The PDK used here is ASAP7 with modified .lib files: the timing, capacitance and power values were changed, while the .lef, .gds and wire RC files are unchanged. All results below are for the modified .lib, and differ from what the original PDK gives.

File: src/rtl/hi_lo_muldiv_pkg.sv
// hi_lo_pkg: shared types for the HI/LO multiply/divide unit.
//   op_t       : 4-bit operation code issued by the decoder
//   md_state_t : sequencing state of the unit
//   helpers    : classify an op code as signed / multiply-family / divide-family
package hi_lo_pkg;

  typedef enum logic [3:0] {
    MTHI  = 4'd0,
    MTLO  = 4'd1,
    MULT  = 4'd2,
    MULTU = 4'd3,
    MADD  = 4'd4,
    MADDU = 4'd5,
    MSUB  = 4'd6,
    MSUBU = 4'd7,
    DIV   = 4'd8,
    DIVU  = 4'd9
  } op_t;

  typedef enum logic [1:0] {
    ST_IDLE = 2'd0,
    ST_MUL  = 2'd1,
    ST_DIV  = 2'd2,
    ST_FIX  = 2'd3
  } md_state_t;

  function automatic logic op_is_signed(input op_t op);
    return (op == MULT) || (op == MADD) || (op == MSUB) || (op == DIV);
  endfunction

  function automatic logic op_is_mul(input op_t op);
    return (op == MULT) || (op == MULTU) || (op == MADD) ||
           (op == MADDU) || (op == MSUB) || (op == MSUBU);
  endfunction

  function automatic logic op_is_div(input op_t op);
    return (op == DIV) || (op == DIVU);
  endfunction

endpackage

File: src/rtl/hi_lo_muldiv_if.sv
// hi_lo_muldiv_if: issue/result bundle between decoder and HI/LO unit.
//   master (decoder side): drives start, op, a, b; reads busy, done, div_zero, hi_out, lo_out
//   slave  (unit side)   : the reverse
interface hi_lo_muldiv_if #(
  parameter int WIDTH = 32
);
  import hi_lo_pkg::*;

  logic             start;
  op_t              op;
  logic [WIDTH-1:0] a;
  logic [WIDTH-1:0] b;
  logic             busy;
  logic             done;
  logic             div_zero;
  logic [WIDTH-1:0] hi_out;
  logic [WIDTH-1:0] lo_out;

  modport master (
    output start, op, a, b,
    input  busy, done, div_zero, hi_out, lo_out
  );

  modport slave (
    input  start, op, a, b,
    output busy, done, div_zero, hi_out, lo_out
  );
endinterface

File: src/rtl/hi_lo_muldiv_div_core.sv
// div_core: unsigned restoring divider, one quotient bit per clock.
//   clk, reset          : clock, asynchronous active-high reset
//   load                : capture dividend/divisor and start WIDTH iterations
//   dividend, divisor   : unsigned operands
//   quotient, remainder : results, final once valid is high
//   valid               : no iterations outstanding
module div_core #(
  parameter int WIDTH = 32
) (
  input  logic             clk,
  input  logic             reset,
  input  logic             load,
  input  logic [WIDTH-1:0] dividend,
  input  logic [WIDTH-1:0] divisor,
  output logic [WIDTH-1:0] quotient,
  output logic [WIDTH-1:0] remainder,
  output logic             valid
);
  localparam int CW = $clog2(WIDTH + 1);

  logic [WIDTH-1:0] r_quo;   // dividend shifts out the top, quotient bits shift in below
  logic [WIDTH-1:0] r_rem;
  logic [WIDTH-1:0] r_dvs;
  logic [CW-1:0]    r_count;
  logic [WIDTH:0]   w_shift;
  logic [WIDTH:0]   w_diff;

  // One extra bit so the trial subtraction's borrow lands in w_diff[WIDTH].
  assign w_shift = {r_rem, r_quo[WIDTH-1]};
  assign w_diff  = w_shift - {1'b0, r_dvs};

  always_ff @(posedge clk or posedge reset) begin
    if (reset) begin
      r_quo   <= '0;
      r_rem   <= '0;
      r_dvs   <= '0;
      r_count <= '0;
    end else if (load) begin
      r_quo   <= dividend;
      r_rem   <= '0;
      r_dvs   <= divisor;
      r_count <= CW'(WIDTH);
    end else if (r_count != '0) begin
      r_count <= r_count - 1'b1;
      if (!w_diff[WIDTH]) begin
        r_rem <= w_diff[WIDTH-1:0];
        r_quo <= {r_quo[WIDTH-2:0], 1'b1};
      end else begin
        r_rem <= w_shift[WIDTH-1:0];
        r_quo <= {r_quo[WIDTH-2:0], 1'b0};
      end
    end
  end

  assign quotient  = r_quo;
  assign remainder = r_rem;
  assign valid     = (r_count == '0);
endmodule

File: src/rtl/hi_lo_muldiv.sv
// hi_lo_muldiv: HI/LO register pair with move-to, multiply, multiply-accumulate
// and iterative divide.
//   clk   : rising-edge clock
//   reset : asynchronous active-high reset, clears all state
//   bus   : slave side of hi_lo_muldiv_if (start/op/a/b in; busy/done/div_zero/hi_out/lo_out out)
module hi_lo_muldiv #(
  parameter int WIDTH = 32
) (
  input  logic           clk,
  input  logic           reset,
  hi_lo_muldiv_if.slave  bus
);
  import hi_lo_pkg::*;

  localparam int IW = $clog2(WIDTH);

  md_state_t          r_state, w_state_next;
  op_t                r_op;
  logic [WIDTH-1:0]   r_hi, r_lo, r_a;
  logic [2*WIDTH-1:0] r_prod;
  logic               r_done, r_div_zero, r_b_zero, r_neg_q, r_neg_r;
  logic [IW-1:0]      r_iter;

  logic               w_accept, w_signed, w_sgn_a, w_sgn_b, w_load, w_busy;
  logic [WIDTH-1:0]   w_mag_a, w_mag_b, w_quo, w_rem, w_q_fix, w_r_fix;
  logic [2*WIDTH-1:0] w_a_ext, w_b_ext, w_prod, w_mul_res;
  logic               w_div_valid;

  assign w_accept = bus.start && (r_state == ST_IDLE);
  assign w_signed = op_is_signed(bus.op);

  // Extending both operands to 2*WIDTH and multiplying modulo 2^(2*WIDTH)
  // yields the correct two's-complement product for the signed ops too.
  assign w_a_ext = w_signed ? {{WIDTH{bus.a[WIDTH-1]}}, bus.a} : {{WIDTH{1'b0}}, bus.a};
  assign w_b_ext = w_signed ? {{WIDTH{bus.b[WIDTH-1]}}, bus.b} : {{WIDTH{1'b0}}, bus.b};
  assign w_prod  = w_a_ext * w_b_ext;

  always_comb begin
    w_mul_res = r_prod;
    if ((r_op == MADD) || (r_op == MADDU)) w_mul_res = {r_hi, r_lo} + r_prod;
    else if ((r_op == MSUB) || (r_op == MSUBU)) w_mul_res = {r_hi, r_lo} - r_prod;
  end

  // Magnitudes for the unsigned core. The most-negative value negates to
  // itself, which read unsigned is exactly its magnitude, so overflow
  // (most-negative / -1) falls out with no special case.
  assign w_sgn_a = w_signed && bus.a[WIDTH-1];
  assign w_sgn_b = w_signed && bus.b[WIDTH-1];
  assign w_mag_a = w_sgn_a ? -bus.a : bus.a;
  assign w_mag_b = w_sgn_b ? -bus.b : bus.b;
  assign w_load  = w_accept && op_is_div(bus.op);

  div_core #(.WIDTH(WIDTH)) u_div (
    .clk       (clk),
    .reset     (reset),
    .load      (w_load),
    .dividend  (w_mag_a),
    .divisor   (w_mag_b),
    .quotient  (w_quo),
    .remainder (w_rem),
    .valid     (w_div_valid)
  );

  assign w_q_fix = r_neg_q ? -w_quo : w_quo;
  assign w_r_fix = r_neg_r ? -w_rem : w_rem;

  // FSM: state register
  always_ff @(posedge clk or posedge reset) begin
    if (reset) r_state <= ST_IDLE;
    else       r_state <= w_state_next;
  end

  // FSM: next state
  always_comb begin
    w_state_next = r_state;
    unique case (r_state)
      ST_IDLE: begin
        if (w_accept && op_is_mul(bus.op))      w_state_next = ST_MUL;
        else if (w_accept && op_is_div(bus.op)) w_state_next = ST_DIV;
      end
      ST_MUL:  w_state_next = ST_IDLE;
      ST_DIV:  if (r_iter == '0) w_state_next = ST_FIX;
      ST_FIX:  w_state_next = ST_IDLE;
      default: w_state_next = ST_IDLE;
    endcase
  end

  // FSM: outputs
  always_comb begin
    w_busy = (r_state != ST_IDLE);
  end

  // Datapath registers
  always_ff @(posedge clk or posedge reset) begin
    if (reset) begin
      r_op       <= MTHI;
      r_hi       <= '0;
      r_lo       <= '0;
      r_a        <= '0;
      r_prod     <= '0;
      r_done     <= 1'b0;
      r_div_zero <= 1'b0;
      r_b_zero   <= 1'b0;
      r_neg_q    <= 1'b0;
      r_neg_r    <= 1'b0;
      r_iter     <= '0;
    end else begin
      r_done <= 1'b0;
      unique case (r_state)
        ST_IDLE: begin
          if (w_accept) begin
            r_op <= bus.op;
            if (bus.op == MTHI)          r_hi <= bus.a;
            else if (bus.op == MTLO)     r_lo <= bus.a;
            else if (op_is_mul(bus.op))  r_prod <= w_prod;
            else if (op_is_div(bus.op)) begin
              r_a        <= bus.a;
              r_b_zero   <= (bus.b == '0);
              r_neg_q    <= w_sgn_a ^ w_sgn_b;
              r_neg_r    <= w_sgn_a;
              r_div_zero <= 1'b0;
              r_iter     <= IW'(WIDTH - 1);
            end
          end
        end
        ST_MUL: begin
          {r_hi, r_lo} <= w_mul_res;
          r_done       <= 1'b1;
        end
        ST_DIV: r_iter <= r_iter - 1'b1;
        ST_FIX: begin
          if (w_div_valid) begin
            r_done     <= 1'b1;
            r_div_zero <= r_b_zero;
            if (r_b_zero) begin
              r_lo <= '1;
              r_hi <= r_a;
            end else begin
              r_lo <= w_q_fix;
              r_hi <= w_r_fix;
            end
          end
        end
        default: ;
      endcase
    end
  end

  assign bus.busy     = w_busy;
  assign bus.done     = r_done;
  assign bus.div_zero = r_div_zero;
  assign bus.hi_out   = r_hi;
  assign bus.lo_out   = r_lo;
endmodule

File: src/flat_wrapper.sv
// flat-port wrapper written by rule: the top's interface ports become plain ports
module hi_lo_muldiv_flat import hi_lo_pkg::*;
#(
  parameter int WIDTH = 32
)
  (clk, reset, bus_start, bus_op, bus_a, bus_b, bus_busy, bus_done, bus_div_zero, bus_hi_out, bus_lo_out);
  hi_lo_muldiv_if #(.WIDTH(WIDTH)) bus_i ();
  input  logic clk;
  input  logic reset;
  input wire logic [$bits(bus_i.start)-1:0] bus_start;
  input wire logic [$bits(bus_i.op)-1:0] bus_op;
  input wire logic [$bits(bus_i.a)-1:0] bus_a;
  input wire logic [$bits(bus_i.b)-1:0] bus_b;
  output wire logic [$bits(bus_i.busy)-1:0] bus_busy;
  output wire logic [$bits(bus_i.done)-1:0] bus_done;
  output wire logic [$bits(bus_i.div_zero)-1:0] bus_div_zero;
  output wire logic [$bits(bus_i.hi_out)-1:0] bus_hi_out;
  output wire logic [$bits(bus_i.lo_out)-1:0] bus_lo_out;
  assign bus_i.start = bus_start;
  assign bus_i.op = bus_op;
  assign bus_i.a = bus_a;
  assign bus_i.b = bus_b;
  assign bus_busy = bus_i.busy;
  assign bus_done = bus_i.done;
  assign bus_div_zero = bus_i.div_zero;
  assign bus_hi_out = bus_i.hi_out;
  assign bus_lo_out = bus_i.lo_out;
  hi_lo_muldiv #(.WIDTH(WIDTH)) u_core (.clk(clk), .reset(reset), .bus(bus_i));
endmodule
File: config.mk
export PLATFORM = asap7
export DESIGN_NAME = hi_lo_muldiv_flat
export DESIGN_NICKNAME = d
export VERILOG_FILES = /design/src/rtl/hi_lo_muldiv_pkg.sv /design/src/rtl/hi_lo_muldiv_if.sv /design/src/rtl/hi_lo_muldiv_div_core.sv /design/src/rtl/hi_lo_muldiv.sv /design/src/flat_wrapper.sv
export SDC_FILE = /design/constraint.sdc
export NUM_CORES = 2
export LEC_CHECK = 0
export ABC_AREA = 1
export BC_NLDM_LIB_FILES = /design/modified/asap7sc7p5t_AO_RVT_FF_nldm_211120.lib /design/modified/asap7sc7p5t_INVBUF_RVT_FF_nldm_220122.lib /design/modified/asap7sc7p5t_OA_RVT_FF_nldm_211120.lib /design/modified/asap7sc7p5t_SIMPLE_RVT_FF_nldm_211120.lib /design/modified/asap7sc7p5t_SEQ_RVT_FF_nldm_220123.lib
export BUFFER_PORTS_ARGS = -buffer_cell BUFx2_ASAP7_75t_R
export CORE_ASPECT_RATIO = 1.75
export CORE_MARGIN = 1
export CORE_UTILIZATION = 54
export CORNER = BC
export CTS_CLUSTER_DIAMETER = 5
export CTS_CLUSTER_SIZE = 14
export DETAILED_ROUTE_END_ITERATION = 10
export GPL_TIMING_DRIVEN = 0
export PLACE_DENSITY = 0.72
export SYNTH_ARGS = -nofsm -noshare
export SYNTH_HDL_FRONTEND = slang
export SYNTH_HIERARCHICAL = 1
export SYNTH_MINIMUM_KEEP_SIZE = 0
export SYNTH_SLANG_ARGS = --single-unit
File: constraint.sdc
# times in ps, capacitances in fF
create_clock -name clk -period 1170 [get_ports clk]
set_clock_uncertainty 10 [all_clocks]
set_input_delay 0 -clock clk [delete_from_list [all_inputs] [get_ports clk]]
set_output_delay 0 -clock clk [all_outputs]
set_load 2 [all_outputs]
File: asap7_excerpts/config.mk
# From asap7/config.mk (excerpt)
# A value set with ?= is a default, which the design's own settings replace.
export DONT_USE_CELLS          = *x1p*_ASAP7* *xp*_ASAP7*
export DONT_USE_CELLS          += SDF* ICG*
export MIN_ROUTING_LAYER       ?= M2
export MIN_CLK_ROUTING_LAYER   ?= M4
export MAX_ROUTING_LAYER       ?= M7
File: asap7_excerpts/tech.lef
# From asap7/lef/asap7_tech_1x_201209.lef (excerpt)
LAYER M1
  TYPE ROUTING ;
  DIRECTION VERTICAL ;
  PITCH 0.036 ;
  WIDTH 0.018 ;
END M1
LAYER M2
  TYPE ROUTING ;
  DIRECTION HORIZONTAL ;
  WIDTH 0.018 ;
  PITCH 0.045 0.036 ;
END M2
LAYER M3
  TYPE ROUTING ;
  DIRECTION VERTICAL ;
  PITCH 0.036 ;
  WIDTH 0.018 ;
END M3
LAYER M4
  TYPE ROUTING ;
  DIRECTION HORIZONTAL ;
  PITCH 0.048 ;
  WIDTH 0.024 ;
END M4
LAYER M5
  TYPE ROUTING ;
  DIRECTION VERTICAL ;
  PITCH 0.048 ;
  WIDTH 0.024 ;
END M5
LAYER M6
  TYPE ROUTING ;
  DIRECTION HORIZONTAL ;
  PITCH 0.064 ;
  WIDTH 0.032 ;
END M6
LAYER M7
  TYPE ROUTING ;
  DIRECTION VERTICAL ;
  PITCH 0.064 ;
  WIDTH 0.032 ;
  TYPE ROUTING ;
  DIRECTION VERTICAL ;
END M7
# From asap7/lef/asap7sc7p5t_28_R_1x_220121a.lef (excerpt)
SITE asap7sc7p5t
  CLASS CORE ;
  SIZE 0.054 BY 0.270 ;
END asap7sc7p5t
File: asap7_excerpts/setRC.tcl
# From asap7/setRC.tcl (excerpt)
# Resistance in kohm and capacitance in fF, per um of wire. Final timing uses extracted values instead.
set_layer_rc -layer M2 -resistance 4.62311E-02 -capacitance 1.84542E-01
set_layer_rc -layer M3 -resistance 3.63251E-02 -capacitance 1.53955E-01
set_layer_rc -layer M4 -resistance 2.03083E-02 -capacitance 1.89434E-01
set_layer_rc -layer M5 -resistance 1.93005E-02 -capacitance 1.71593E-01
set_layer_rc -layer M6 -resistance 1.18619E-02 -capacitance 1.76146E-01
set_layer_rc -layer M7 -resistance 1.25311E-02 -capacitance 1.47030E-01
set_wire_rc -signal -resistance 3.23151E-02 -capacitance 1.73323E-01
set_wire_rc -clock -resistance 5.13971E-02 -capacitance 1.44549E-01
File: asap7_excerpts/modified/cells.lib
/* Modified .lib (not the original ASAP7 values) */
/* Excerpt of the modified library that the flow read. Cells: for some kinds of gate, the type with
   the most instances after synthesis. It also covers part of the worst setup path after layout.
   Delay tables are given for some arcs of that path, cut to the rows and columns near its slews and
   loads. Where several tables fit an arc's edges, the slowest sets its delay; tables that set no
   delay on this path are left out. Further tables are examples, with their first few index points
   only. All files have the units and conditions of the first. Everything else is left out. */
/* /design/modified/asap7sc7p5t_AO_RVT_FF_nldm_211120.lib (modified) */
library (asap7sc7p5t_AO_RVT_FF_nldm_211120) {
  delay_model : table_lookup;
  capacitive_load_unit (1,ff);
  leakage_power_unit : "1pW";
  time_unit : "1ps";
  voltage_unit : "1V";
  input_threshold_pct_fall : 50;
  input_threshold_pct_rise : 50;
  nom_voltage : 0.77;
  output_threshold_pct_fall : 50;
  output_threshold_pct_rise : 50;
  slew_lower_threshold_pct_fall : 10;
  slew_lower_threshold_pct_rise : 10;
  slew_upper_threshold_pct_fall : 90;
  slew_upper_threshold_pct_rise : 90;
  lu_table_template (delay_template_7x7_x1) {
    variable_1 : input_net_transition;
    variable_2 : total_output_net_capacitance;
  }
  cell (AO21x1_ASAP7_75t_R) {
    area : 0.08748;
    leakage_power () {
      value : 60.6912;
    }
    pin (Y) {
      direction : output;
      function : "(A1 * A2) + (B)";
      timing () {
        related_pin : "B";
        timing_sense : positive_unate;
        timing_type : combinational;
        when : "(!A1 * A2)";
        cell_fall (delay_template_7x7_x1) {
          index_1 ("5, 10, 20");
          index_2 ("0.72, 1.44, 2.88, 5.76");
          values ( \
            "9.59098, 10.9881, 13.4152, 17.8428", \
            "10.3044, 11.7027, 14.1226, 18.557", \
            "11.6412, 13.0532, 15.4878, 19.9243" \
          );
        }
      }
    }
    pin (A1) {
      direction : input;
      capacitance : 0.496006;
      rise_capacitance : 0.496006;
      fall_capacitance : 0.489278;
    }
    pin (A2) {
      direction : input;
      capacitance : 0.507338;
      rise_capacitance : 0.507338;
      fall_capacitance : 0.507201;
    }
    pin (B) {
      direction : input;
      capacitance : 0.50757;
      rise_capacitance : 0.501454;
      fall_capacitance : 0.50757;
    }
  }
  cell (AOI21x1_ASAP7_75t_R) {
    area : 0.11664;
    pin (Y) {
      direction : output;
      function : "(!A1 * !B) + (!A2 * !B)";
      timing () {
        related_pin : "A2";
        timing_sense : negative_unate;
        timing_type : combinational;
        cell_rise (delay_template_7x7_x1) {
          index_1 ("5, 10");
          index_2 ("1.44, 2.88, 5.76");
          values ( \
            "6.04028, 8.40902, 13.0883", \
            "6.82419, 9.19091, 13.868" \
          );
        }
      }
    }
    pin (A1) {
      direction : input;
      capacitance : 0.991832;
      rise_capacitance : 0.978624;
      fall_capacitance : 0.991832;
    }
    pin (A2) {
      direction : input;
      capacitance : 0.871816;
      rise_capacitance : 0.871072;
      fall_capacitance : 0.871816;
    }
    pin (B) {
      direction : input;
      capacitance : 0.993296;
      rise_capacitance : 0.993296;
      fall_capacitance : 0.991304;
    }
  }
}
/* /design/modified/asap7sc7p5t_INVBUF_RVT_FF_nldm_220122.lib (modified) */
library (asap7sc7p5t_INVBUF_RVT_FF_nldm_211120) {
  lu_table_template (delay_template_7x7_x1) {
    variable_1 : input_net_transition;
    variable_2 : total_output_net_capacitance;
  }
  power_lut_template (power_template_7x7_x1) {
    variable_1 : input_transition_time;
    variable_2 : total_output_net_capacitance;
  }
  cell (BUFx2_ASAP7_75t_R) {
    area : 0.0729;
    leakage_power () {
      value : 39.1404;
    }
    pin (Y) {
      direction : output;
      function : "A";
      timing () {
        related_pin : "A";
        timing_sense : positive_unate;
        timing_type : combinational;
        cell_fall (delay_template_7x7_x1) {
          index_1 ("5, 10, 20, 40, 80");
          index_2 ("1.44, 2.88, 5.76, 11.52, 23.04");
          values ( \
            "7.76916, 9.05119, 11.2642, 15.2905, 23.0966", \
            "8.71914, 10.0022, 12.1982, 16.2233, 24.038", \
            "10.532, 11.8201, 14.0176, 18.0183, 25.8287", \
            "13.2896, 14.6527, 16.9252, 20.9784, 28.7988", \
            "17.1298, 18.5994, 20.9345, 25.0999, 32.8995" \
          );
        }
      }
    }
    pin (A) {
      direction : input;
      capacitance : 0.565501;
      rise_capacitance : 0.565501;
      fall_capacitance : 0.565172;
    }
  }
  cell (INVx1_ASAP7_75t_R) {
    area : 0.04374;
    leakage_power () {
      value : 15.0035;
    }
    pin (Y) {
      direction : output;
      function : "!A";
      internal_power () {
        related_pin : "A";
        rise_power (power_template_7x7_x1) {
          index_1 ("5, 10, 20");
          index_2 ("0.72, 1.44");
          values ( \
            "0.156114, 0.160783", \
            "0.150311, 0.153121", \
            "0.152338, 0.153436" \
          );
        }
      }
    }
    pin (A) {
      direction : input;
      capacitance : 0.663205;
      rise_capacitance : 0.663168;
      fall_capacitance : 0.663205;
    }
  }
  cell (INVx2_ASAP7_75t_R) {
    area : 0.05832;
    pin (Y) {
      direction : output;
      function : "!A";
      timing () {
        related_pin : "A";
        timing_sense : negative_unate;
        timing_type : combinational;
        cell_fall (delay_template_7x7_x1) {
          index_1 ("10, 20, 40");
          index_2 ("5.76, 11.52");
          values ( \
            "7.92119, 12.7049", \
            "10.0472, 14.9173", \
            "13.0472, 19.159" \
          );
        }
      }
    }
    pin (A) {
      direction : input;
      capacitance : 1.28084;
      rise_capacitance : 1.27991;
      fall_capacitance : 1.28084;
    }
  }
}
/* /design/modified/asap7sc7p5t_OA_RVT_FF_nldm_211120.lib (modified) */
library (asap7sc7p5t_OA_RVT_FF_nldm_211120) {
  lu_table_template (delay_template_7x7_x1) {
    variable_1 : input_net_transition;
    variable_2 : total_output_net_capacitance;
  }
  cell (OA21x2_ASAP7_75t_R) {
    area : 0.10206;
    leakage_power () {
      value : 88.7947;
    }
    pin (Y) {
      direction : output;
      function : "(A1 * B) + (A2 * B)";
      timing () {
        related_pin : "A1";
        timing_sense : positive_unate;
        timing_type : combinational;
        cell_rise (delay_template_7x7_x1) {
          index_1 ("5, 10, 20");
          index_2 ("1.44, 2.88, 5.76");
          values ( \
            "16.4113, 19.0666, 23.615", \
            "17.9448, 20.6007, 25.1455", \
            "20.8849, 23.5135, 28.049" \
          );
        }
      }
    }
    pin (A1) {
      direction : input;
      capacitance : 0.587439;
      rise_capacitance : 0.579614;
      fall_capacitance : 0.587439;
    }
    pin (A2) {
      direction : input;
      capacitance : 0.616065;
      rise_capacitance : 0.616065;
      fall_capacitance : 0.616;
    }
    pin (B) {
      direction : input;
      capacitance : 0.604505;
      rise_capacitance : 0.604505;
      fall_capacitance : 0.597789;
    }
  }
}
/* /design/modified/asap7sc7p5t_SIMPLE_RVT_FF_nldm_211120.lib (modified) */
library (asap7sc7p5t_SIMPLE_RVT_FF_nldm_250407) {
  lu_table_template (delay_template_7x7) {
    variable_1 : input_net_transition;
    variable_2 : total_output_net_capacitance;
  }
  power_lut_template (power_template_7x7) {
    variable_1 : input_transition_time;
    variable_2 : total_output_net_capacitance;
  }
  cell (AND2x2_ASAP7_75t_R) {
    area : 0.08748;
    cell_leakage_power : 54.8337;
    leakage_power () {
      value : 54.8337;
    }
    pin (Y) {
      direction : output;
      function : "(A * B)";
    }
    pin (A) {
      direction : input;
      capacitance : 0.588148;
      rise_capacitance : 0.588148;
      fall_capacitance : 0.576405;
    }
    pin (B) {
      direction : input;
      capacitance : 0.600091;
      rise_capacitance : 0.599185;
      fall_capacitance : 0.600091;
    }
  }
  cell (AND3x1_ASAP7_75t_R) {
    area : 0.08748;
    pin (Y) {
      direction : output;
      function : "(A * B * C)";
      timing () {
        related_pin : "A";
        timing_sense : positive_unate;
        timing_type : combinational;
        cell_rise (delay_template_7x7) {
          index_1 ("5, 10");
          index_2 ("0.72, 1.44");
          values ( \
            "11.2241, 13.0483", \
            "12.1189, 13.9329" \
          );
        }
      }
    }
    pin (A) {
      direction : input;
      capacitance : 0.679455;
      rise_capacitance : 0.678519;
      fall_capacitance : 0.679455;
    }
    pin (B) {
      direction : input;
      capacitance : 0.636945;
      rise_capacitance : 0.636945;
      fall_capacitance : 0.625327;
    }
    pin (C) {
      direction : input;
      capacitance : 0.671234;
      rise_capacitance : 0.671234;
      fall_capacitance : 0.658817;
    }
  }
  cell (FAx1_ASAP7_75t_R) {
    area : 0.20412;
    cell_leakage_power : 61.0806;
    leakage_power () {
      value : 61.0806;
    }
    pin (CON) {
      direction : output;
      function : "(!A * !B) + (!A * !CI) + (!B * !CI)";
      timing () {
        related_pin : "A";
        timing_sense : negative_unate;
        timing_type : combinational;
        cell_rise (delay_template_7x7) {
          index_1 ("5, 10");
          index_2 ("0.72, 1.44, 2.88");
          values ( \
            "9.97273, 12.6565, 17.9649", \
            "10.9343, 13.627, 18.9512" \
          );
        }
      }
      internal_power () {
        related_pin : "CI";
        rise_power (power_template_7x7) {
          index_1 ("5, 10, 20");
          index_2 ("0.72, 1.44, 2.88");
          values ( \
            "0.687831, 0.692568, 0.696058", \
            "0.677709, 0.685137, 0.691553", \
            "0.661782, 0.672616, 0.683127" \
          );
        }
      }
    }
    pin (SN) {
      direction : output;
      function : "(A * B * !CI) + (A * !B * CI) + (!A * B * CI) + (!A * !B * !CI)";
    }
    pin (A) {
      direction : input;
      capacitance : 1.53246;
      rise_capacitance : 1.53246;
      fall_capacitance : 1.53105;
    }
    pin (B) {
      direction : input;
      capacitance : 1.68148;
      rise_capacitance : 1.67903;
      fall_capacitance : 1.68148;
    }
    pin (CI) {
      direction : input;
      capacitance : 1.23847;
      rise_capacitance : 1.23678;
      fall_capacitance : 1.23847;
    }
  }
  cell (NAND2x1_ASAP7_75t_R) {
    area : 0.08748;
    cell_leakage_power : 37.9719;
    leakage_power () {
      value : 37.9719;
    }
    pin (Y) {
      direction : output;
      function : "(!A) + (!B)";
      timing () {
        related_pin : "A";
        timing_sense : negative_unate;
        timing_type : combinational;
        cell_fall (delay_template_7x7) {
          index_1 ("5, 10");
          index_2 ("0.72, 1.44, 2.88");
          values ( \
            "3.45825, 4.37322, 6.16338", \
            "3.9813, 4.99711, 6.81126" \
          );
        }
      }
      internal_power () {
        related_pin : "B";
        rise_power (power_template_7x7) {
          index_1 ("5, 10");
          index_2 ("0.72, 1.44, 2.88");
          values ( \
            "0.189064, 0.206708, 0.222852", \
            "0.172438, 0.187746, 0.205551" \
          );
        }
      }
    }
    pin (A) {
      direction : input;
      capacitance : 0.863184;
      rise_capacitance : 0.863184;
      fall_capacitance : 0.836248;
    }
    pin (B) {
      direction : input;
      capacitance : 0.86444;
      rise_capacitance : 0.863152;
      fall_capacitance : 0.86444;
    }
  }
  cell (NOR2x1_ASAP7_75t_R) {
    area : 0.08748;
    cell_leakage_power : 27.065;
    leakage_power () {
      value : 27.065;
    }
    pin (Y) {
      direction : output;
      function : "(!A * !B)";
      timing () {
        related_pin : "A";
        timing_sense : negative_unate;
        timing_type : combinational;
        cell_rise (delay_template_7x7) {
          index_1 ("5, 10, 20");
          index_2 ("0.72, 1.44");
          values ( \
            "4.94239, 6.31843", \
            "5.83015, 7.25011", \
            "6.97387, 8.66686" \
          );
        }
      }
    }
    pin (A) {
      direction : input;
      capacitance : 0.838869;
      rise_capacitance : 0.810618;
      fall_capacitance : 0.838869;
    }
    pin (B) {
      direction : input;
      capacitance : 0.850226;
      rise_capacitance : 0.850226;
      fall_capacitance : 0.848717;
    }
  }
  cell (OR2x2_ASAP7_75t_R) {
    area : 0.08748;
    cell_leakage_power : 55.5355;
    leakage_power () {
      value : 55.5355;
    }
    pin (Y) {
      direction : output;
      function : "(A) + (B)";
      timing () {
        related_pin : "A";
        timing_sense : positive_unate;
        timing_type : combinational;
        cell_rise (delay_template_7x7) {
          index_1 ("5, 10");
          index_2 ("1.44, 2.88");
          values ( \
            "8.71306, 10.1498", \
            "9.66508, 11.0981" \
          );
        }
      }
    }
    pin (A) {
      direction : input;
      capacitance : 0.551154;
      rise_capacitance : 0.539051;
      fall_capacitance : 0.551154;
    }
    pin (B) {
      direction : input;
      capacitance : 0.54916;
      rise_capacitance : 0.54916;
      fall_capacitance : 0.548612;
    }
  }
  cell (TIEHIx1_ASAP7_75t_R) {
    area : 0.04374;
    cell_leakage_power : 0.397829;
    leakage_power () {
      value : 0.397829;
    }
    pin (H) {
      direction : output;
      function : "1";
    }
  }
  cell (XOR2x2_ASAP7_75t_R) {
    area : 0.16038;
    cell_leakage_power : 69.3968;
    leakage_power () {
      value : 69.3968;
    }
    pin (Y) {
      direction : output;
      function : "(A * !B) + (!A * B)";
      timing () {
        related_pin : "A";
        timing_sense : non_unate;
        timing_type : combinational;
        cell_rise (delay_template_7x7) {
          index_1 ("5, 10, 20");
          index_2 ("1.44, 2.88, 5.76");
          values ( \
            "20.4197, 22.705, 26.5953", \
            "21.7168, 24.0057, 27.8952", \
            "23.9726, 26.2635, 30.1554" \
          );
        }
      }
    }
    pin (A) {
      direction : input;
      capacitance : 0.965951;
      rise_capacitance : 0.891157;
      fall_capacitance : 0.965951;
    }
    pin (B) {
      direction : input;
      capacitance : 1.04929;
      rise_capacitance : 1.04929;
      fall_capacitance : 1.04294;
    }
  }
}
/* /design/modified/asap7sc7p5t_SEQ_RVT_FF_nldm_220123.lib (modified) */
library (asap7sc7p5t_SEQ_RVT_FF_nldm_220123) {
  lu_table_template (delay_template_7x7) {
    variable_1 : input_net_transition;
    variable_2 : total_output_net_capacitance;
  }
  cell (DFFASRHQNx1_ASAP7_75t_R) {
    area : 0.37908;
    leakage_power () {
      value : 114.403;
    }
    pin (QN) {
      direction : output;
      function : "IQN";
      timing () {
        related_pin : "CLK";
        timing_sense : non_unate;
        timing_type : rising_edge;
        cell_rise (delay_template_7x7) {
          index_1 ("5, 10");
          index_2 ("0.72, 1.44, 2.88");
          values ( \
            "27.7079, 30.3569, 34.7291", \
            "28.8443, 31.5007, 35.8751" \
          );
        }
      }
    }
    pin (CLK) {
      direction : input;
      capacitance : 0.357238;
      rise_capacitance : 0.357238;
      fall_capacitance : 0.3571;
    }
    pin (D) {
      direction : input;
      capacitance : 0.442635;
      rise_capacitance : 0.442635;
      fall_capacitance : 0.440563;
    }
    pin (RESETN) {
      direction : input;
      capacitance : 0.570065;
      rise_capacitance : 0.570065;
      fall_capacitance : 0.568215;
    }
    pin (SETN) {
      direction : input;
      capacitance : 0.826767;
      rise_capacitance : 0.825098;
      fall_capacitance : 0.826767;
    }
    ff (IQN,IQNN) {
      clear : "!SETN";
      clocked_on : "CLK";
      next_state : "!D";
      preset : "!RESETN";
    }
  }
}
(results with the modified .lib)
Use of the excerpt's cells after synthesis
Cells by type
  INVx1: number 3721, area of all instances 162.757 um^2
  NAND2x1: number 1893, area of all instances 165.600 um^2
  FAx1: number 1248, area of all instances 254.742 um^2
  AO21x1: number 794, area of all instances 69.459 um^2
  NOR2x1: number 784, area of all instances 68.584 um^2
  XOR2x2: number 608, area of all instances 97.511 um^2
  BUFx2: number 418, area of all instances 30.472 um^2
  AND2x2: number 383, area of all instances 33.505 um^2
  DFFASRHQNx1: number 277, area of all instances 105.005 um^2
  AOI21x1: number 238, area of all instances 27.760 um^2
  AND3x1: number 130, area of all instances 11.372 um^2
  OA21x2: number 67, area of all instances 6.838 um^2
  OR2x2: number 29, area of all instances 2.537 um^2
  INVx2: number 10, area of all instances 0.583 um^2
  TIEHIx1: number 2, area of all instances 0.087 um^2
  other types (33): number 778, area of all instances 109.029 um^2
  all cells: number 11380, area of all instances 1145.842 um^2

Cell delays on the worst setup path of the routed design
With extracted wires. A load is pins plus wire; the timer also models wire resistance, so a delay can differ from the table's value at that load.
Launch
  path type: input -> register
  arrival at the input port: 0.0 ps
Arc by arc
  BUFx2: arc A to Y, transitions fall to fall, wire delay to the input 0.1 ps, input transition 0.2 ps, output load 0.63 fF, cell delay 6.1 ps, arrival at the output 6.2 ps
  BUFx2: arc A to Y, transitions fall to fall, wire delay to the input 0.0 ps, input transition 2.9 ps, output load 0.82 fF, cell delay 6.8 ps, arrival at the output 13.0 ps
  BUFx2: arc A to Y, transitions fall to fall, wire delay to the input 0.1 ps, input transition 3.1 ps, output load 0.79 fF, cell delay 6.8 ps, arrival at the output 19.9 ps
  BUFx2: arc A to Y, transitions fall to fall, wire delay to the input 0.1 ps, input transition 3.1 ps, output load 1.05 fF, cell delay 7.0 ps, arrival at the output 27.0 ps
  BUFx2: arc A to Y, transitions fall to fall, wire delay to the input 0.1 ps, input transition 3.5 ps, output load 1.12 fF, cell delay 7.2 ps, arrival at the output 34.3 ps
  BUFx2: arc A to Y, transitions fall to fall, wire delay to the input 0.2 ps, input transition 3.7 ps, output load 5.27 fF, cell delay 10.0 ps, arrival at the output 44.5 ps
  AO21x1: arc B to Y, transitions fall to fall, wire delay to the input 1.1 ps, input transition 10.9 ps, output load 1.94 fF, cell delay 12.6 ps, arrival at the output 58.1 ps
  AOI21x1: arc A2 to Y, transitions fall to rise, wire delay to the input 0.2 ps, input transition 8.6 ps, output load 5.25 fF, cell delay 12.1 ps, arrival at the output 70.4 ps
  INVx2: arc A to Y, transitions rise to fall, wire delay to the input 1.8 ps, input transition 24.3 ps, output load 10.15 fF, cell delay 11.8 ps, arrival at the output 84.1 ps
  BUFx6f: arc A to Y, transitions fall to fall, wire delay to the input 5.4 ps, input transition 29.0 ps, output load 15.94 fF, cell delay 12.7 ps, arrival at the output 102.1 ps
  BUFx2: arc A to Y, transitions fall to fall, wire delay to the input 2.2 ps, input transition 13.3 ps, output load 14.54 fF, cell delay 14.8 ps, arrival at the output 119.0 ps
  BUFx2: arc A to Y, transitions fall to fall, wire delay to the input 0.5 ps, input transition 26.1 ps, output load 16.24 fF, cell delay 19.6 ps, arrival at the output 139.1 ps
  (+24 left out)
  AND2x2: arc B to Y, transitions fall to fall, wire delay to the input 0.2 ps, input transition 9.9 ps, output load 1.50 fF, cell delay 10.9 ps, arrival at the output 751.9 ps
  NAND2x1: arc B to Y, transitions fall to rise, wire delay to the input 0.1 ps, input transition 5.2 ps, output load 0.70 fF, cell delay 3.8 ps, arrival at the output 755.8 ps
  AND3x1: arc A to Y, transitions rise to rise, wire delay to the input 0.0 ps, input transition 5.8 ps, output load 0.78 fF, cell delay 11.5 ps, arrival at the output 767.3 ps
  INVx1: arc A to Y, transitions rise to fall, wire delay to the input 0.1 ps, input transition 6.5 ps, output load 1.58 fF, cell delay 5.0 ps, arrival at the output 772.4 ps
  AO21x1: arc B to Y, transitions fall to fall, wire delay to the input 0.1 ps, input transition 7.0 ps, output load 0.76 fF, cell delay 9.9 ps, arrival at the output 782.4 ps
  INVx1: arc A to Y, transitions fall to rise, wire delay to the input 0.1 ps, input transition 4.7 ps, output load 1.07 fF, cell delay 4.2 ps, arrival at the output 786.7 ps
  AOI21x1: arc B to Y, transitions rise to fall, wire delay to the input 0.1 ps, input transition 5.8 ps, output load 1.84 fF, cell delay 4.8 ps, arrival at the output 791.5 ps
  INVx1: arc A to Y, transitions fall to rise, wire delay to the input 0.2 ps, input transition 8.4 ps, output load 0.93 fF, cell delay 4.8 ps, arrival at the output 796.5 ps
  NAND2x1: arc A to Y, transitions rise to fall, wire delay to the input 0.1 ps, input transition 5.8 ps, output load 1.08 fF, cell delay 4.0 ps, arrival at the output 800.6 ps
  NAND2x1: arc B to Y, transitions fall to rise, wire delay to the input 0.1 ps, input transition 6.7 ps, output load 1.02 fF, cell delay 4.6 ps, arrival at the output 805.3 ps
  NAND2x1: arc B to Y, transitions rise to fall, wire delay to the input 0.1 ps, input transition 6.8 ps, output load 2.74 fF, cell delay 5.7 ps, arrival at the output 811.1 ps
  NAND2x2: arc B to Y, transitions fall to rise, wire delay to the input 0.6 ps, input transition 11.0 ps, output load 0.49 fF, cell delay 4.1 ps, arrival at the output 815.8 ps
At the end point
  arrival: 815.8 ps
  data required time: 1185.3 ps
  slack: 369.5 ps

(results with the modified .lib)
==> results.json <==
{
  "run_status": "finished clean",
  "max-slew-margin-rel": 0.5152,
  "final_setup_viols": 0,
  "place_inst": 12310,
  "hold_path_class": "primary input to register",
  "clockBufferDepth": 3,
  "grt_max_degree": 69,
  "cts_setup_buffers": 0,
  "design.portCount": 138,
  "fin_crit_ps": 800.5,
  "cts_root_buffer": "BUFx16f",
  "ys.flop_type": "DFFASRHQNx1",
  "design.final.nets": 13330,
  "cts_sinks": 277,
  "worst_pin_slew_ps": 155.1,
  "dr.pass1.iters": 6,
  "worst_skew_pair.late_latency_ps": 47,
  "initial_utilization": 0.5424,
  "timing.reg2reg.setup_slack_ps": 807,
  "floorplan.rows": 225,
  "synth-async-reset-ratio": 1.000,
  "flip_flop_and_latch_count_after_synthesis": 277,
  "post_drt_via_cell_ratio": 7.082,
  "min_period_over_period": 0.6842,
  "timing.fmax_ghz": 1.249,
  "final_layout_size_suffix_gt1_frac": 0.1942,
  "cp_data_required_time_ps": 1185,
  "num_antenna_cells": 0,
  "hpwl_mm": 31.74,
  "routed-via-count": 89110,
  "syn2layout_area_growth_pct": 5.872,
  "ys_seq_area_frac": 0.09164,
  "finish.cell_count_without_fillers": 12580,
  "setup.worst_path.end_class": "register",
  "synth_top_cell_area_share": 0.2223,
  "unrepaired_setup_endpoints_after_global_routing": "false",
  "coreArea_um2": 2113,
  "route.detailed.wl_per_inst_um": 2.897,
  "route.antenna.remaining_nets": 0,
  "grt_pass1_wl_mm": 51.72,
  "globalRouteOverflowTotal": 0,
  "htree_num_levels": 1,
  "critical_path_class": "primary input to register",
  "ys_top_cells_by_area": "FAx1, NAND2x1, INVx1",
  "worst_path_arrival_time_ps": 816,
  "synth_most_common_cell": "INVx1",
  "finalMaxSlewViolations": 0,
  "synth.distinct_cells": 48,
  "nFillCells": 11930,
  "gp_congestion": 0.7138,
  "number_of_warnings_printed_during_yosys_synthesis": 34,
  "synthCells": 11380,
  "avgSynthCellArea_um2": 0.1007,
  "cts_tree": "done",
  "die_width_um": 36.82,
  "cts.clk_slew.worst_paths_ps": 6,
  "remaining_drc_errors": 0,
  "placement.io_buffers": 84,
  "mappedNetlistArea_um2": 1146,
  "synthDominantAreaCellType": "FAx1",
  "gr-usage-all-layers": 0.1879,
  "floorplan.die.height_um": 62.94,
  "critical_path.max_stage_delay_ps": 67,
  "timing.critical_path.slowest_stage_cell": "FAx1",
  "first_global_vias": 85380,
  "setup_total_negative_slack_ps": 0,
  "tritoncts.num_buffers": 28,
  "final_hold_viol_count": 0,
  "post_synth_most_frequent_cells": "INVx1, NAND2x1, FAx1",
  "critical-path-top-cell-by-count": "BUFx2",
  "finalWirelength_mm": 36.46,
  "die_area_um2": 2317,
  "worstPathMaxFanout": 11,
  "drt-initial-drc-count": 1960,
  "timing.max_cap.violations": 0,
  "crit_path_start_kind": "primary input"
}
==> layer usage <==
metal  global-route usage  routed length [µm]  vias up
M1                      -                   -    30500
M2                 0.3169                8230    49950
M3                 0.4260               19420     7099
M4                0.04080                4455     1487
M5                 0.1265                4151       53
M6               0.001179                  74       26
M7               0.004989                 126        -
==> area by class of cell <==
type                       instances  area (µm²)  area share
multi-input combinational       6908       842.6      0.6946
inverter                        3758       165.4      0.1364
sequential                       277       105.0     0.08656
buffer                           435       32.76     0.02701
timing repair buffer             325       24.68     0.02035
tap                              563       16.42     0.01353
clock buffer                      33       12.99     0.01071
tie                              277       12.12    0.009987
clock inverter                     8       1.137   0.0009374
==> worst paths after layout <==
kind	startpoint	to	depth (start not counted)
worst max-delay path	bus_op[3]	u_core/r_prod[63]	47
worst min-delay path	bus_a[11]	u_core/bus.lo_out[11]	6
worst max register to register	u_core/bus.lo_out[0]	u_core/bus.hi_out[20]	33
worst min register to register	u_core/r_iter[3]	u_core/r_iter[3]	1
max in group asynchronous	reset	u_core/r_prod[24]	9
min in group asynchronous	reset	u_core/r_iter[3]	8
==> flip-flops by register name, summed over array words and instances (netlist names), 2 cells and up <==
register and count:
u_core/r_prod 64, u_core/bus.hi_out 32, u_core/bus.lo_out 32, u_core/r_a 32, u_core/u_div/quotient 32, u_core/u_div/r_dvs 32, u_core/u_div/remainder 32, u_core/u_div/r_count 6
u_core/r_iter 5, u_core/r_op 3, u_core/r_state 2
==> through the flow <==
step / cell area, µm² / util / setup slack, ps / hold slack [ps]
5_1_grt: 1213 / 0.5742 / 349.2 / 0.2627
6_report: 1213 / 0.5742 / 369.5 / 5.174
4_1_cts: 1213 / 0.5741 / 389.3 / 0.2275
3_5_place_dp: 1181 / 0.5592 / 378.2 / -0.001223
3_3_place_gp: 1180 / 0.5587 / 382.2 / 0.07570
2_1_floorplan: 1158 / - / 529.4 / -10.08
==> worst max-delay path, delay by kind of cell <==
family | cells | cell delay [ps]
AO/OA/AOI/OAI | 8 | 103
XOR/XNOR | 3 | 103
adder cells (fa/ha/maj) | 6 | 266
buffers and inverters | 18 | 202
AND/OR/NAND/NOR | 12 | 108
==> what timing repair did <==
item | 4_1_cts | 5_1_grt
hold buffers | 237 | 0
gates resized for setup | 0 | 0
endpoints found under the setup margin | 0 | 0
hold endpoints to repair | 369 | 0
==> layout by cell type, fill, tap and decap left out, drive strengths merged <==
master	Yosys	final
INV	3758	3764
NAND2	2001	2001
FA	1248	1248
NOR2	801	801
AO21	796	796
BUF	435	793
XOR2	618	618
AND2	383	383
DFFASRHQN	277	277
TIEHI	2	277
AOI21	238	238
XNOR2	137	137
AND3	131	131
MAJ	80	80
OA21	67	67
OA211	60	60
AOI22	59	59
OAI21	57	57
NAND3	51	51
AO221	38	38
AO32	33	33
OR2	29	29
AO22	19	19
AOI221	17	17
OR4	14	14
NOR3	9	9
AOI211	5	5
OAI22	5	5
OR3	4	4
OR5	4	4
CKINVDC	0	2
AO31	2	2
OA22	1	1
AND4	1	1
==> cell families (layout without fill, tap and decap cells) <==
logic type / Yosys count / after routing / share of synthesized area
buf+inv: 4193 / 4559 / 0.1729
simple gates: 3428 / 3428 / 0.2723
compound gates: 1397 / 1397 / 0.1257
fa+ha+maj: 1328 / 1328 / 0.2315
xor+xnor: 755 / 755 / 0.1058
flops: 277 / 277 / 0.09164
other cells: 2 / 277 / 0.00007635
Power is left out: the tool's default activity adds up to more than one toggle a clock period on the data nets, which glitch-free logic cannot reach.
